==> src/rtl/fir_accum_stage_if.sv <==
// Handshake bundle between the prefix-adder output, the accumulator stage and its consumer.
// The stage uses the slave modport; the upstream/downstream driver uses master.
interface fir_accum_stage_if #(
  parameter int DW   = 16,
  parameter int ACCW = 24,
  parameter int TAPS = 8
);
  localparam int TW = $clog2(TAPS);

  logic            in_valid;
  logic            in_ready;
  logic [DW-1:0]   in_data;
  logic [TW-1:0]   tap_idx;
  logic            out_valid;
  logic            out_ready;
  logic [ACCW-1:0] out_data;
  logic            out_ovf;

  modport master (
    output in_valid, in_data, out_ready,
    input  in_ready, tap_idx, out_valid, out_data, out_ovf
  );

  modport slave (
    input  in_valid, in_data, out_ready,
    output in_ready, tap_idx, out_valid, out_data, out_ovf
  );
endinterface

==> src/rtl/fir_accum_stage.sv <==
// FIR accumulator: sums TAPS sign-extended adder beats into one registered output sample.
// Define FIR_ACCUM_SAT_EN for saturating adds with a sticky per-frame overflow flag.
module fir_accum_stage #(
  parameter int DW   = 16,
  parameter int ACCW = 24,
  parameter int TAPS = 8
) (
  input  logic           clk,
  input  logic           rst_n,
  input  logic           clr,
  fir_accum_stage_if.slave bus
);
  // state   | meaning
  // ST_ACC  | accepting beats, accumulating the current frame
  // ST_DONE | sample presented, waiting for out_ready (one-cycle bubble minimum)

  localparam int TW = $clog2(TAPS);
  localparam logic [TW-1:0] LAST_TAP = TW'(TAPS - 1);

  typedef enum logic {ST_ACC = 1'b0, ST_DONE = 1'b1} state_t;

  state_t          state, state_nxt;
  logic            in_rdy;
  logic            out_vld;
  logic [TW-1:0]   tap_idx;
  logic [ACCW-1:0] acc;
  logic [ACCW-1:0] out_data;
  logic [ACCW-1:0] sext;
  logic [ACCW-1:0] add_res;
  logic            accept;
  logic            last_beat;
  logic            first_beat;

  assign sext       = {{(ACCW-DW){bus.in_data[DW-1]}}, bus.in_data};
  assign accept     = bus.in_valid && in_rdy;
  assign first_beat = (tap_idx == '0);
  assign last_beat  = accept && (tap_idx == LAST_TAP);

  always_ff @(posedge clk or negedge rst_n) begin
    if (!rst_n) state <= ST_ACC;
    else        state <= state_nxt;
  end

  always_comb begin
    state_nxt = state;
    if (clr) begin
      state_nxt = ST_ACC;
    end else begin
      case (state)
        ST_ACC:  if (last_beat)     state_nxt = ST_DONE;
        ST_DONE: if (bus.out_ready) state_nxt = ST_ACC;
        default: state_nxt = ST_ACC;
      endcase
    end
  end

  always_comb begin
    in_rdy  = 1'b0;
    out_vld = 1'b0;
    case (state)
      ST_ACC:  in_rdy  = 1'b1;
      ST_DONE: out_vld = 1'b1;
      default: in_rdy  = 1'b1;
    endcase
  end

`ifdef FIR_ACCUM_SAT_EN
  localparam logic [ACCW-1:0] SAT_MAX = {1'b0, {(ACCW-1){1'b1}}};
  localparam logic [ACCW-1:0] SAT_MIN = {1'b1, {(ACCW-1){1'b0}}};

  logic [ACCW:0] wide_sum;
  logic          sat_hit;
  logic          frame_ovf;
  logic          out_ovf;

  // One guard bit: the top two bits disagree exactly when the signed add overflowed.
  assign wide_sum = {acc[ACCW-1], acc} + {sext[ACCW-1], sext};
  assign sat_hit  = wide_sum[ACCW] ^ wide_sum[ACCW-1];
  assign add_res  = sat_hit ? (wide_sum[ACCW] ? SAT_MIN : SAT_MAX) : wide_sum[ACCW-1:0];

  always_ff @(posedge clk or negedge rst_n) begin
    if (!rst_n) begin
      frame_ovf <= 1'b0;
      out_ovf   <= 1'b0;
    end else if (clr) begin
      frame_ovf <= 1'b0;
    end else if (accept) begin
      frame_ovf <= first_beat ? 1'b0 : (frame_ovf | sat_hit);
      if (last_beat) out_ovf <= frame_ovf | sat_hit;
    end
  end

  assign bus.out_ovf = out_ovf;
`else
  assign add_res     = acc + sext;
  assign bus.out_ovf = 1'b0;
`endif

  always_ff @(posedge clk or negedge rst_n) begin
    if (!rst_n) begin
      tap_idx  <= '0;
      acc      <= '0;
      out_data <= '0;
    end else if (clr) begin
      tap_idx  <= '0;
      acc      <= '0;
    end else if (accept) begin
      tap_idx <= tap_idx + TW'(1);
      acc     <= first_beat ? sext : add_res;
      if (last_beat) out_data <= add_res;
    end
  end

  assign bus.in_ready  = in_rdy;
  assign bus.out_valid = out_vld;
  assign bus.tap_idx   = tap_idx;
  assign bus.out_data  = out_data;
endmodule

==> src/flat_wrapper.sv <==
// flat-port wrapper written by rule: the top's interface ports become plain ports
module fir_accum_stage_flat 
#(
  parameter int DW   = 16,
  parameter int ACCW = 24,
  parameter int TAPS = 8
)
  (clk, rst_n, clr, bus_in_valid, bus_in_data, bus_out_ready, bus_in_ready, bus_tap_idx, bus_out_valid, bus_out_data, bus_out_ovf);
  fir_accum_stage_if #(.DW(DW), .ACCW(ACCW), .TAPS(TAPS)) bus_i ();
  input  logic clk;
  input  logic rst_n;
  input  logic clr;
  input wire logic [$bits(bus_i.in_valid)-1:0] bus_in_valid;
  input wire logic [$bits(bus_i.in_data)-1:0] bus_in_data;
  input wire logic [$bits(bus_i.out_ready)-1:0] bus_out_ready;
  output wire logic [$bits(bus_i.in_ready)-1:0] bus_in_ready;
  output wire logic [$bits(bus_i.tap_idx)-1:0] bus_tap_idx;
  output wire logic [$bits(bus_i.out_valid)-1:0] bus_out_valid;
  output wire logic [$bits(bus_i.out_data)-1:0] bus_out_data;
  output wire logic [$bits(bus_i.out_ovf)-1:0] bus_out_ovf;
  assign bus_i.in_valid = bus_in_valid;
  assign bus_i.in_data = bus_in_data;
  assign bus_i.out_ready = bus_out_ready;
  assign bus_in_ready = bus_i.in_ready;
  assign bus_tap_idx = bus_i.tap_idx;
  assign bus_out_valid = bus_i.out_valid;
  assign bus_out_data = bus_i.out_data;
  assign bus_out_ovf = bus_i.out_ovf;
  fir_accum_stage #(.DW(DW), .ACCW(ACCW), .TAPS(TAPS)) u_core (.clk(clk), .rst_n(rst_n), .clr(clr), .bus(bus_i));
endmodule
==> config.mk <==
export PLATFORM = ihp-sg13g2
export DESIGN_NAME = fir_accum_stage_flat
export DESIGN_NICKNAME = d
export VERILOG_FILES = /design/src/rtl/fir_accum_stage_if.sv /design/src/rtl/fir_accum_stage.sv /design/src/flat_wrapper.sv
export SDC_FILE = /design/constraint.sdc
export NUM_CORES = 1
export LEC_CHECK = 0
export BUFFER_PORTS_ARGS = -buffer_cell sg13g2_buf_4
export CAP_MARGIN = 20
export CORE_ASPECT_RATIO = 1.75
export CORE_UTILIZATION = 49
export CTS_CLUSTER_SIZE = 6
export DETAILED_ROUTE_END_ITERATION = 8
export PLACE_DENSITY_LB_ADDON = 0.2
export SETUP_SLACK_MARGIN = 0.3
export SKIP_LAST_GASP = 1
export SYNTH_ARGS = -nofsm -noshare
export SYNTH_HDL_FRONTEND = slang
export SYNTH_SLANG_ARGS = --single-unit
==> constraint.sdc <==
create_clock -name clk -period 2.7 [get_ports clk]
set_input_delay 0.675 -clock clk [delete_from_list [all_inputs] [get_ports clk]]
set_output_delay 0.675 -clock clk [all_outputs]
set_load 0.05 [all_outputs]
==> results of run 1 <==
==> cells in the final DEF, fill, tap and decap left out, types with 6 or more instances in the layout <==
| cell type | instances |
|---|---|
| nor2_1 | 56 |
| buf_1 | 66 |
| nand2_1 | 61 |
| dfrbpq_1 | 52 |
| a21oi_1 | 41 |
| nand2b_1 | 8 |
| a221oi_1 | 12 |
| xnor2_1 | 30 |
| xor2_1 | 14 |
| nand3_1 | 15 |
| a22oi_1 | 13 |
| nor3_1 | 22 |
| buf_8 | 11 |
| nand3b_1 | 7 |
| o21ai_1 | 65 |
| and2_1 | 16 |
| inv_1 | 17 |
| mux2_1 | 11 |
| or2_1 | 6 |
| a21o_1 | 23 |
| nor2b_1 | 7 |
| and3_1 | 6 |
| buf_4 | 48 |
==> kinds of logic (layout without fill, tap and decap cells) <==
group / after synthesis / in the layout / synth area share (%)
DFF: 52 / 52 / 33.9
muxes: 11 / 11 / 2.65
other: 1 / 1 / 0.0965
and+or+nand+nor: 221 / 221 / 24.9
buffers and inverters: 80 / 143 / 8.40
AOI/OAI and AO/OA: 158 / 158 / 21.6
xor gates and xnor gates: 44 / 44 / 8.49
==> state kept, by name, summed over array words and instances, names as in the netlist <==
name	flops
u_core.bus.out_data	24
u_core.bus.tap_idx	3
u_core.acc	24
u_core.state	1
==> report_power, final <==
| part | switching [mW] | internal [mW] |
|---|---|---|
| combinational | 0.237 | 0.173 |
| sequential | 0.0328 | 1.09 |
| clock | 0.198 | 0.250 |
| total | 0.468 | 1.51 |
==> cell usage after synthesis (8+ instances only) <==
cell	instances
buf_1	54
dfrbpq_1	52
and2_1	16
nand2b_1	8
xor2_1	14
nor2_1	57
a221oi_1	12
a21o_1	23
inv_1	13
nand2_1	61
a21oi_1	42
nand3_1	15
xnor2_1	30
a22oi_1	13
nor3_1	24
o21ai_1	65
mux2_1	11
==> how the worst max path moves through the flow <==
| stage | start | cells after the start | slack (ns) | to |
|---|---|---|---|---|
| after floorplan | bus_in_data[0] | 15 | 0.30 | u_core.bus.out_data[16]$_DFFE_PN0P_ |
| after global placement | bus_in_data[0] | 13 | 0.17 | u_core.bus.out_data[16]$_DFFE_PN0P_ |
| after detailed placement | bus_in_data[0] | 13 | 0.14 | u_core.bus.out_data[16]$_DFFE_PN0P_ |
| after CTS | bus_in_data[0] | 13 | 0.33 | u_core.bus.out_data[16]$_DFFE_PN0P_ |
| after global routing | bus_in_data[6] | 13 | 0.30 | u_core.bus.out_data[16]$_DFFE_PN0P_ |
| final | bus_in_data[0] | 13 | 0.40 | u_core.bus.out_data[16]$_DFFE_PN0P_ |
==> routing by layer <==
layer	global-route usage (%)	share of wire, %	up-vias
Metal5	0	0.13	-
Metal4	0.269	5.5	2
Metal3	11.3	39	146
Metal2	22.7	55	1797
Metal1	-	-	2099
==> through the flow <==
step                      cells  worst slack (ns)
after floorplan             567             0.303
after global placement      606             0.168
after detailed placement    606             0.141
after CTS                   619             0.334
after global routing        630             0.304
final                       630             0.405
==> layout make-up <==
class | count | area, um^2
fill | 869 | 6330
clock buffer | 9 | 212
timing repair buffer | 117 | 1230
multi-input combinational | 434 | 4360
clock inverter | 4 | 21.8
inverter | 13 | 70.8
sequential | 52 | 2550
tie | 1 | 7.26
==> critical path, cell delays in order <==
cell and delay [ns]:
buf_8 0.06, a21o_2 0.12, a221oi_1 0.09, or3_2 0.24, a221oi_1 0.20, nor3_2 0.08
a21oi_2 0.09, o21ai_1 0.09, o21ai_1 0.19, buf_2 0.15, mux2_1 0.17, xnor2_1 0.09
o21ai_1 0.10
==> repair_timing <==
action	4_1_cts	5_1_grt
setup buffers	0	11
setup endpoints to repair	0	10
resized for setup	0	7
==> impl_metrics.json, run 1 <==
{
  "hold_slack_ns": 0.283,
  "drive_gt1_share_pct": 10.8,
  "fp.coreArea_mm2": 0.0148,
  "yosysTopAreaCell": "dfrbpq_1",
  "die-area_mm2": 0.0256,
  "cts_hold_buffers": 0,
  "grt_use_total_pct": 8.26,
  "p_total_mw": 1.98,
  "ios": 51,
  "gr-total-overflow": 0,
  "hp-start": "u_core.bus.out_data[23]$_DFFE_PN0P_",
  "rsz0062_at_grt": "no",
  "grt_first_pass_wirelength_um": 24200,
  "whs_endpoint": "u_core.bus.out_data[23]$_DFFE_PN0P_",
  "dieWidth_um": 129,
  "cts_tree": "built",
  "wl_metal4_um": 819,
  "synthesis.nets": 588,
  "setup_viol_count_final": 0,
  "drv_cap": 0,
  "wl_metal3_um": 5880,
  "critPathCaptureType": "flip-flop",
  "status": "finished clean",
  "nNetsFinal": 649,
  "clock_latency_ns": 0.18,
  "r2r-start": "u_core.acc[4]$_DFFE_PN0P_",
  "yosys_warnings": 1,
  "n_tap_cell": 0,
  "worstPathArrival_ns": 2.34,
  "die_h_um": 199,
  "fmax_mhz": 436,
  "whs_path_depth": 2,
  "n_antenna_cell": 0,
  "antenna_found_initial": 0,
  "hold_viol": 0,
  "vias": 4044,
  "worst_setup_path_start_kind": "input port",
  "avgRoutedWirePerCell_um": 23.7,
  "rows": 42,
  "syn_to_final_growth_pct": 12.4,
  "r2r_cells": 13,
  "r2r_setup_slack_ns": 0.62,
  "dpl_cell_area_mm2": 0.00810,
  "drtAntennaViolNets": 0,
  "tns_ns": 0,
  "cts.clk_slew.worst_paths_ns": 0.03,
  "relSlewSlack_pct": 87.8,
  "layout_worst_path_cycle_share_pct": 85.0,
  "grt_pass1_vias": 3895,
  "drv_slew": 0,
  "cp_max_fo": 7,
  "grt_max_degree": 9,
  "tightestPinTransition_ns": 0.306,
  "critical_path_required_ns": 2.75,
  "finalWirelength_um": 14900,
  "synth_top_area_share_pct": 33.9,
  "vias_per_cell": 6.42,
  "firstDrtPassIters": 4,
  "hold_path_class": "flip-flop to flip-flop",
  "ys_seq_area_share_pct": 33.9,
  "ys_top_cells_by_area": "dfrbpq_1 (34%), o21ai_1 (7.8%), nand2_1 (5.9%)",
  "syn-cell-area_mm2": 0.00752,
  "syn_inst": 567,
  "gp_congestion": 0.477,
  "cts_buffers": 9,
  "vdd_drop_max_v": 0.00269,
  "drt-initial-drc-count": 320,
  "p_leak_nw": 434,
  "drc": 0,
  "hpwl_um": 11700,
  "min_period_ns": 2.30,
  "ys_seq_elements": 52,
  "finClkSkew_ns": 0.00498,
  "clkSinkCount": 52,
  "synth_flop_cell": "dfrbpq_1",
  "ctsRootBufferMaster": "buf_8",
  "clk_path_buf_depth": 2,
  "yosysUniqueCellTypes": 31,
  "port_buffers": 49,
  "avgSynthCellArea_um2": 13.3,
  "drv_fanout": 0,
  "wl_metal2_um": 8230,
  "r2r-end": "u_core.bus.out_data[16]$_DFFE_PN0P_",
  "path_class": "input port to flip-flop",
  "final_util_pct": 57.2,
  "fin_area_mm2": 0.00845,
  "h-tree-depth": 3,
  "initial_core_util_pct": 50.9,
  "cellPowerDensity_mw_per_mm2": 234
}
Note: power is estimated with default switching activity, not from simulation.
==> run 2: changes to the inputs <==
--- a/config.mk
+++ b/config.mk
@@ -12,6 +12,7 @@
 export CTS_CLUSTER_SIZE = 6
 export DETAILED_ROUTE_END_ITERATION = 8
 export PLACE_DENSITY_LB_ADDON = 0.2
+export REMOVE_ABC_BUFFERS = 1
 export SETUP_SLACK_MARGIN = 0.3
 export SKIP_LAST_GASP = 1
 export SYNTH_ARGS = -nofsm -noshare
==> run 2 against run 1 <==
Effect of this change:
- die area unchanged
- critical path type unchanged
- global-route usage down 0.052 points
- via count about the same
- largest cell class unchanged
==> impl_metrics.json, run 2 (same netlist as run 1, synthesis figures left out) <==
{
  "grt_pass1_vias": 3788,
  "layout_worst_path_cycle_share_pct": 84.6,
  "cp-startpoint": "bus_in_data[0]",
  "final_cell_mix": "buf_1 (68), o21ai_1 (65), nand2_1 (61), nor2_1 (56), dfrbpq_1 (52)",
  "clk_path_buf_depth": 2,
  "cts_buffers": 9,
  "tns_ns": 0,
  "cts.clk_slew.worst_paths_ns": 0.03,
  "fill_cells": 865,
  "mostFrequentLayoutCell": "buf_1",
  "vias_per_cell": 6.39,
  "drv_cap": 0,
  "die_h_um": 199,
  "firstDrtPassIters": 5,
  "hold_path_class": "flip-flop to flip-flop",
  "drc": 0,
  "ctsRootBufferMaster": "buf_8",
  "status": "finished clean",
  "hpwl_um": 11800,
  "worstPathArrival_ns": 2.34,
  "r2r_cells": 13,
  "fmax_mhz": 438,
  "drv_slew": 0,
  "grt_first_pass_wirelength_um": 23900,
  "die-area_mm2": 0.0256,
  "gr-total-overflow": 0,
  "cp_max_fo": 7,
  "relSlewSlack_pct": 84.2,
  "grt_use_metal2_pct": 22.9,
  "drive_gt1_share_pct": 11.2,
  "grtUsagemetal3_pct": 10.8,
  "whs_path_depth": 2,
  "finalWirelength_um": 15000,
  "hp-start": "u_core.bus.out_data[7]$_DFFE_PN0P_",
  "rsz0062_at_grt": "no",
  "clock_latency_ns": 0.18,
  "n_tap_cell": 0,
  "hold_viol": 0,
  "gr-usage-metal4_pct": 0.412,
  "path_class": "input port to flip-flop",
  "r2r-start": "u_core.acc[5]$_DFFE_PN0P_",
  "p_leak_nw": 429,
  "fp.coreArea_mm2": 0.0148,
  "gp_congestion": 0.474,
  "ios": 51,
  "fin_area_mm2": 0.00851,
  "clkSinkCount": 52,
  "nNetsFinal": 652,
  "antenna_found_initial": 0,
  "tightestPinTransition_ns": 0.397,
  "vdd_drop_max_v": 0.00200,
  "dieWidth_um": 129,
  "vias": 4042,
  "initial_core_util_pct": 50.9,
  "syn_to_final_growth_pct": 13.2,
  "critPathCaptureType": "flip-flop",
  "globalRoute.busiestLayer": "Metal2",
  "grt_max_degree": 9,
  "finClkSkew_ns": 0.00560,
  "rows": 42,
  "critical_path_required_ns": 2.75,
  "grt_use_total_pct": 8.21,
  "h-tree-depth": 3,
  "reg_top3": "u_core.acc: 24 flops, u_core.bus.out_data: 24 flops, u_core.bus.tap_idx: 3 flops",
  "worst_setup_path_start_kind": "input port",
  "cellPowerDensity_mw_per_mm2": 233,
  "n_antenna_cell": 0,
  "drt-initial-drc-count": 252,
  "port_buffers": 49,
  "dpl_cell_area_mm2": 0.00810,
  "drtAntennaViolNets": 0,
  "min_period_ns": 2.29,
  "avgRoutedWirePerCell_um": 23.7,
  "setup_viol_count_final": 0,
  "drv_fanout": 0,
  "cts_tree": "built"
}
==> run 2: cell type report <==
| cell class | count | area (um^2) | share of cell area [%] |
|---|---|---|---|
| Inverter | 13 | 70.8 | 0.831 |
| Multi-Input combinational cell | 434 | 4370 | 51.4 |
| Tie cell | 1 | 7.26 | 0.0853 |
| Sequential cell | 52 | 2550 | 29.9 |
| Clock buffer | 9 | 212 | 2.49 |
| Timing Repair Buffer | 120 | 1280 | 15.0 |
| Clock inverter | 4 | 21.8 | 0.256 |
==> run 2: layer usage <==
metal   up-vias  wire length, um
Metal4        0              830
Metal3      139             5670
Metal5        -                0
Metal1     2105                -
Metal2     1798             8510
==> run 2: worst max-delay path, stage by stage <==
cell	delay (ns)
buf_16	0.05
and3_1	0.14
a221oi_1	0.07
or3_2	0.26
a221oi_1	0.19
nor3_2	0.07
a21oi_2	0.08
o21ai_1	0.10
o21ai_1	0.19
buf_2	0.15
mux2_1	0.17
xnor2_1	0.10
o21ai_1	0.09
==> run 2: path summary, 6_finish.rpt <==
kind,endpoint,slack (ns)
worst min register to register,u_core.bus.out_data[7]$_DFFE_PN0P_,0.28
min in group asynchronous,u_core.acc[11]$_DFFE_PN0P_,0.70
worst max-delay path,u_core.bus.out_data[16]$_DFFE_PN0P_,0.41
max in group asynchronous,u_core.bus.out_data[0]$_DFFE_PN0P_,1.43
worst min-delay path,u_core.bus.out_data[7]$_DFFE_PN0P_,0.28
worst max register to register,u_core.bus.out_data[16]$_DFFE_PN0P_,0.56
==> run 2: where the power goes <==
part	switching (mW)	total, mW	internal, mW
registers	0.0324	1.12	1.09
clock network	0.197	0.447	0.250
logic	0.238	0.414	0.176
total	0.467	1.98	1.51
==> run 2: per-stage QoR <==
stage	total power [mW]	instances	setup WS [ns]	hold slack (ns)	utilization (%)
after floorplan	1.39	500	0.161	0.310	-
after global placement	1.52	608	0.176	0.274	54.8
after detailed placement	1.53	608	0.133	0.279	54.8
after CTS	1.98	621	0.336	0.287	56.4
after global routing	2.07	633	0.313	0.306	57.6
final	1.98	633	0.415	0.282	57.6
==> run 2: repair_timing <==
item | 4_1_cts | 5_1_grt
hold buffers | 0 | 0
gates resized for setup | 0 | 12
setup buffers | 0 | 12
setup endpoints to repair | 0 | 13
==> run 3: changes to the inputs <==
==> constraint.sdc (replaced) <==
create_clock -name clk -period 2.3 [get_ports clk]
set_input_delay 0.575 -clock clk [delete_from_list [all_inputs] [get_ports clk]]
set_output_delay 0.575 -clock clk [all_outputs]
set_load 0.05 [all_outputs]
==> run 3 against run 2 <==
Effect of this change:
- clock skew about the same
- global-route usage grew 0.43 points
- sequential cell count stayed put
- die area did not move
- non-clock buffer count grew 46
- critical path type unchanged
- highest routed layer is now Metal5
==> impl_metrics.json, run 3 (same netlist as run 1, synthesis figures left out) <==
{
  "critPathCaptureType": "flip-flop",
  "swShare_pct": 24.1,
  "finalNonFillerCells": 679,
  "finClkSkew_ns": 0.00525,
  "relSlewSlack_pct": 82.7,
  "worst_setup_path_start_kind": "input port",
  "ios": 51,
  "comb_power_share_pct": 23.5,
  "drtAntennaViolNets": 0,
  "setup_viol_count_final": 0,
  "syn_to_final_growth_pct": 20.3,
  "critical_path_required_ns": 2.35,
  "final-seq-area_mm2": 0.00255,
  "worstPathArrival_ns": 2.23,
  "p_leak_nw": 408,
  "die-area_mm2": 0.0256,
  "clkSinkCount": 52,
  "clock_power_share_pct": 22.0,
  "wl_metal3_um": 5910,
  "fp.coreArea_mm2": 0.0148,
  "firstDrtPassIters": 4,
  "drt-initial-drc-count": 339,
  "path_class": "input port to flip-flop",
  "drive_gt1_share_pct": 14.4,
  "reg_top3": "u_core.acc: 24 flops, u_core.bus.out_data: 24 flops, u_core.bus.tap_idx: 3 flops",
  "cellPowerDensity_mw_per_mm2": 266,
  "drc": 0,
  "final_util_pct": 61.2,
  "initial_core_util_pct": 50.9,
  "r2r_cells": 14,
  "dieWidth_um": 129,
  "wl_metal2_um": 9110,
  "grt_use_total_pct": 8.64,
  "grt_max_degree": 9,
  "clock_latency_ns": 0.18,
  "rsz0062_at_grt": "yes",
  "status": "finished clean",
  "slowest_stage": "a221oi_1",
  "final_cell_mix": "buf_1 (101), o21ai_1 (65), nand2_1 (58), nor2_1 (52), dfrbpq_1 (52)",
  "gr-total-overflow": 0,
  "critPathTopFamily": "compound AO/OA/AOI/OAI gates",
  "n_tap_cell": 0,
  "hold_viol": 0,
  "wl_metal4_um": 1020,
  "cp_max_fo": 7,
  "layout_worst_path_cycle_share_pct": 94.5,
  "fill_cells": 832,
  "vias_per_cell": 6.35,
  "r2r-start": "u_core.acc[0]$_DFFE_PN0P_",
  "drv_cap": 0,
  "dp_slack_ns": -0.162,
  "cts.clk_slew.worst_paths_ns": 0.03,
  "rows": 42,
  "fmax_mhz": 460,
  "nNetsFinal": 698,
  "setup_ws_ns": 0.127,
  "port_buffers": 49,
  "whs_endpoint": "u_core.bus.out_data[23]$_DFFE_PN0P_",
  "ctsRootBufferMaster": "buf_8",
  "antenna_found_initial": 0,
  "grt_pass1_vias": 3984,
  "cts_buffers": 9,
  "drv_fanout": 0,
  "clk_path_buf_depth": 2,
  "die_h_um": 199,
  "avgRoutedWirePerCell_um": 23.6,
  "hold_path_class": "flip-flop to flip-flop",
  "cts_hold_buffers": 0,
  "power_frac_seq_pct": 54.5,
  "r2r-end": "u_core.acc[15]$_DFFE_PN0P_",
  "multi_input_area_mm2": 0.00443,
  "hp-start": "u_core.bus.out_data[23]$_DFFE_PN0P_",
  "min_period_ns": 2.17,
  "cp-startpoint": "bus_in_data[0]",
  "hpwl_um": 12200,
  "drv_slew": 0,
  "critPathMaxStageDelay_ns": 0.21,
  "h-tree-depth": 3,
  "whs_path_depth": 2,
  "switchingPower_mw": 0.581,
  "dp.cells": 637,
  "vdd_drop_max_v": 0.00322,
  "crit_buf_inv": 4,
  "mostFrequentLayoutCell": "buf_1",
  "cts_tree": "built",
  "hold_slack_ns": 0.282,
  "cp_cell_sequence": "buf_16 -> a21o_2 -> a221oi_1 -> or3_1 -> buf_8 -> a21oi_2 -> o21ai_1 -> a21oi_2 -> o21ai_1 -> o21ai_1 -> buf_8 -> buf_8 -> a21o_1 -> a22oi_1 -> a21oi_1",
  "p_int_mw": 1.83,
  "vias": 4315,
  "grt_first_pass_wirelength_um": 25300,
  "gp_congestion": 0.475,
  "r2r_setup_slack_ns": 0.30,
  "tightestPinTransition_ns": 0.435,
  "finalWirelength_um": 16000,
  "n_antenna_cell": 0
}
## run 3: changes by cell type in the layout (fill, tap and decap cells not counted), moves of 2 or more
cell     delta
a21oi_1     -4
a21oi_2     +4
and2_1      -2
and2_2      +2
buf_1      +33
buf_2       +5
buf_8       +9
nand2_1     -3
nand2_2     +3
nor2_1      -4
nor2_2      +4
nor3_1      -2
nor3_2      +2
## run 3: power by group through the flow
stage               sequential [mW]  combinational [mW]  clock, mW
floorplan                      1.33               0.294          0
global placement               1.32               0.480          0
detailed placement             1.32               0.494          0
CTS                            1.31               0.530      0.539
global route                   1.32               0.620      0.572
finish                         1.31               0.565      0.530
## run 3: timing repair
action	CTS	global route
setup buffers	21	8
resized for setup	21	24
setup endpoints to repair	23	33
pin swaps	13	22
## run 3: per-stage QoR
step / setup TNS (ns) / area (um^2) / power, mW
2_1_floorplan: -3.00 / 6960 / 1.63
3_3_place_gp: -0.182 / 8330 / 1.80
3_5_place_dp: -0.749 / 8330 / 1.82
4_1_cts: 0 / 8850 / 2.38
5_1_grt: 0 / 9050 / 2.51
6_report: 0 / 9050 / 2.41
## run 3: final cells by class
cell class	instances	area share (%)
Tie cell	1	0.0802
Timing Repair Buffer	166	19.5
Clock inverter	4	0.241
Sequential cell	52	28.2
Inverter	13	0.782
Multi-Input combinational cell	434	48.9
Clock buffer	9	2.35
## run 3: worst max path at each step
stage                                               end  depth (start not counted)
detailed placement           u_core.acc[22]$_DFFE_PN0P_                         14
CTS                          u_core.acc[21]$_DFFE_PN0P_                         13
floorplan           u_core.bus.out_data[16]$_DFFE_PN0P_                         11
global placement             u_core.acc[21]$_DFFE_PN0P_                         13
global route                 u_core.acc[15]$_DFFE_PN0P_                         15
finish                       u_core.acc[15]$_DFFE_PN0P_                         15
## run 3: per-layer routing
layer   GRT usage [%]  share of wire, %
Metal5              0             0.069
Metal4          0.215               6.4
Metal3           10.9                37
Metal2           24.9                57
## run 3: worst min-delay path, stage by stage (launching register included)
cell      delay [ns]
dfrbpq_1        0.18
nand2_1         0.03
o21ai_1         0.04
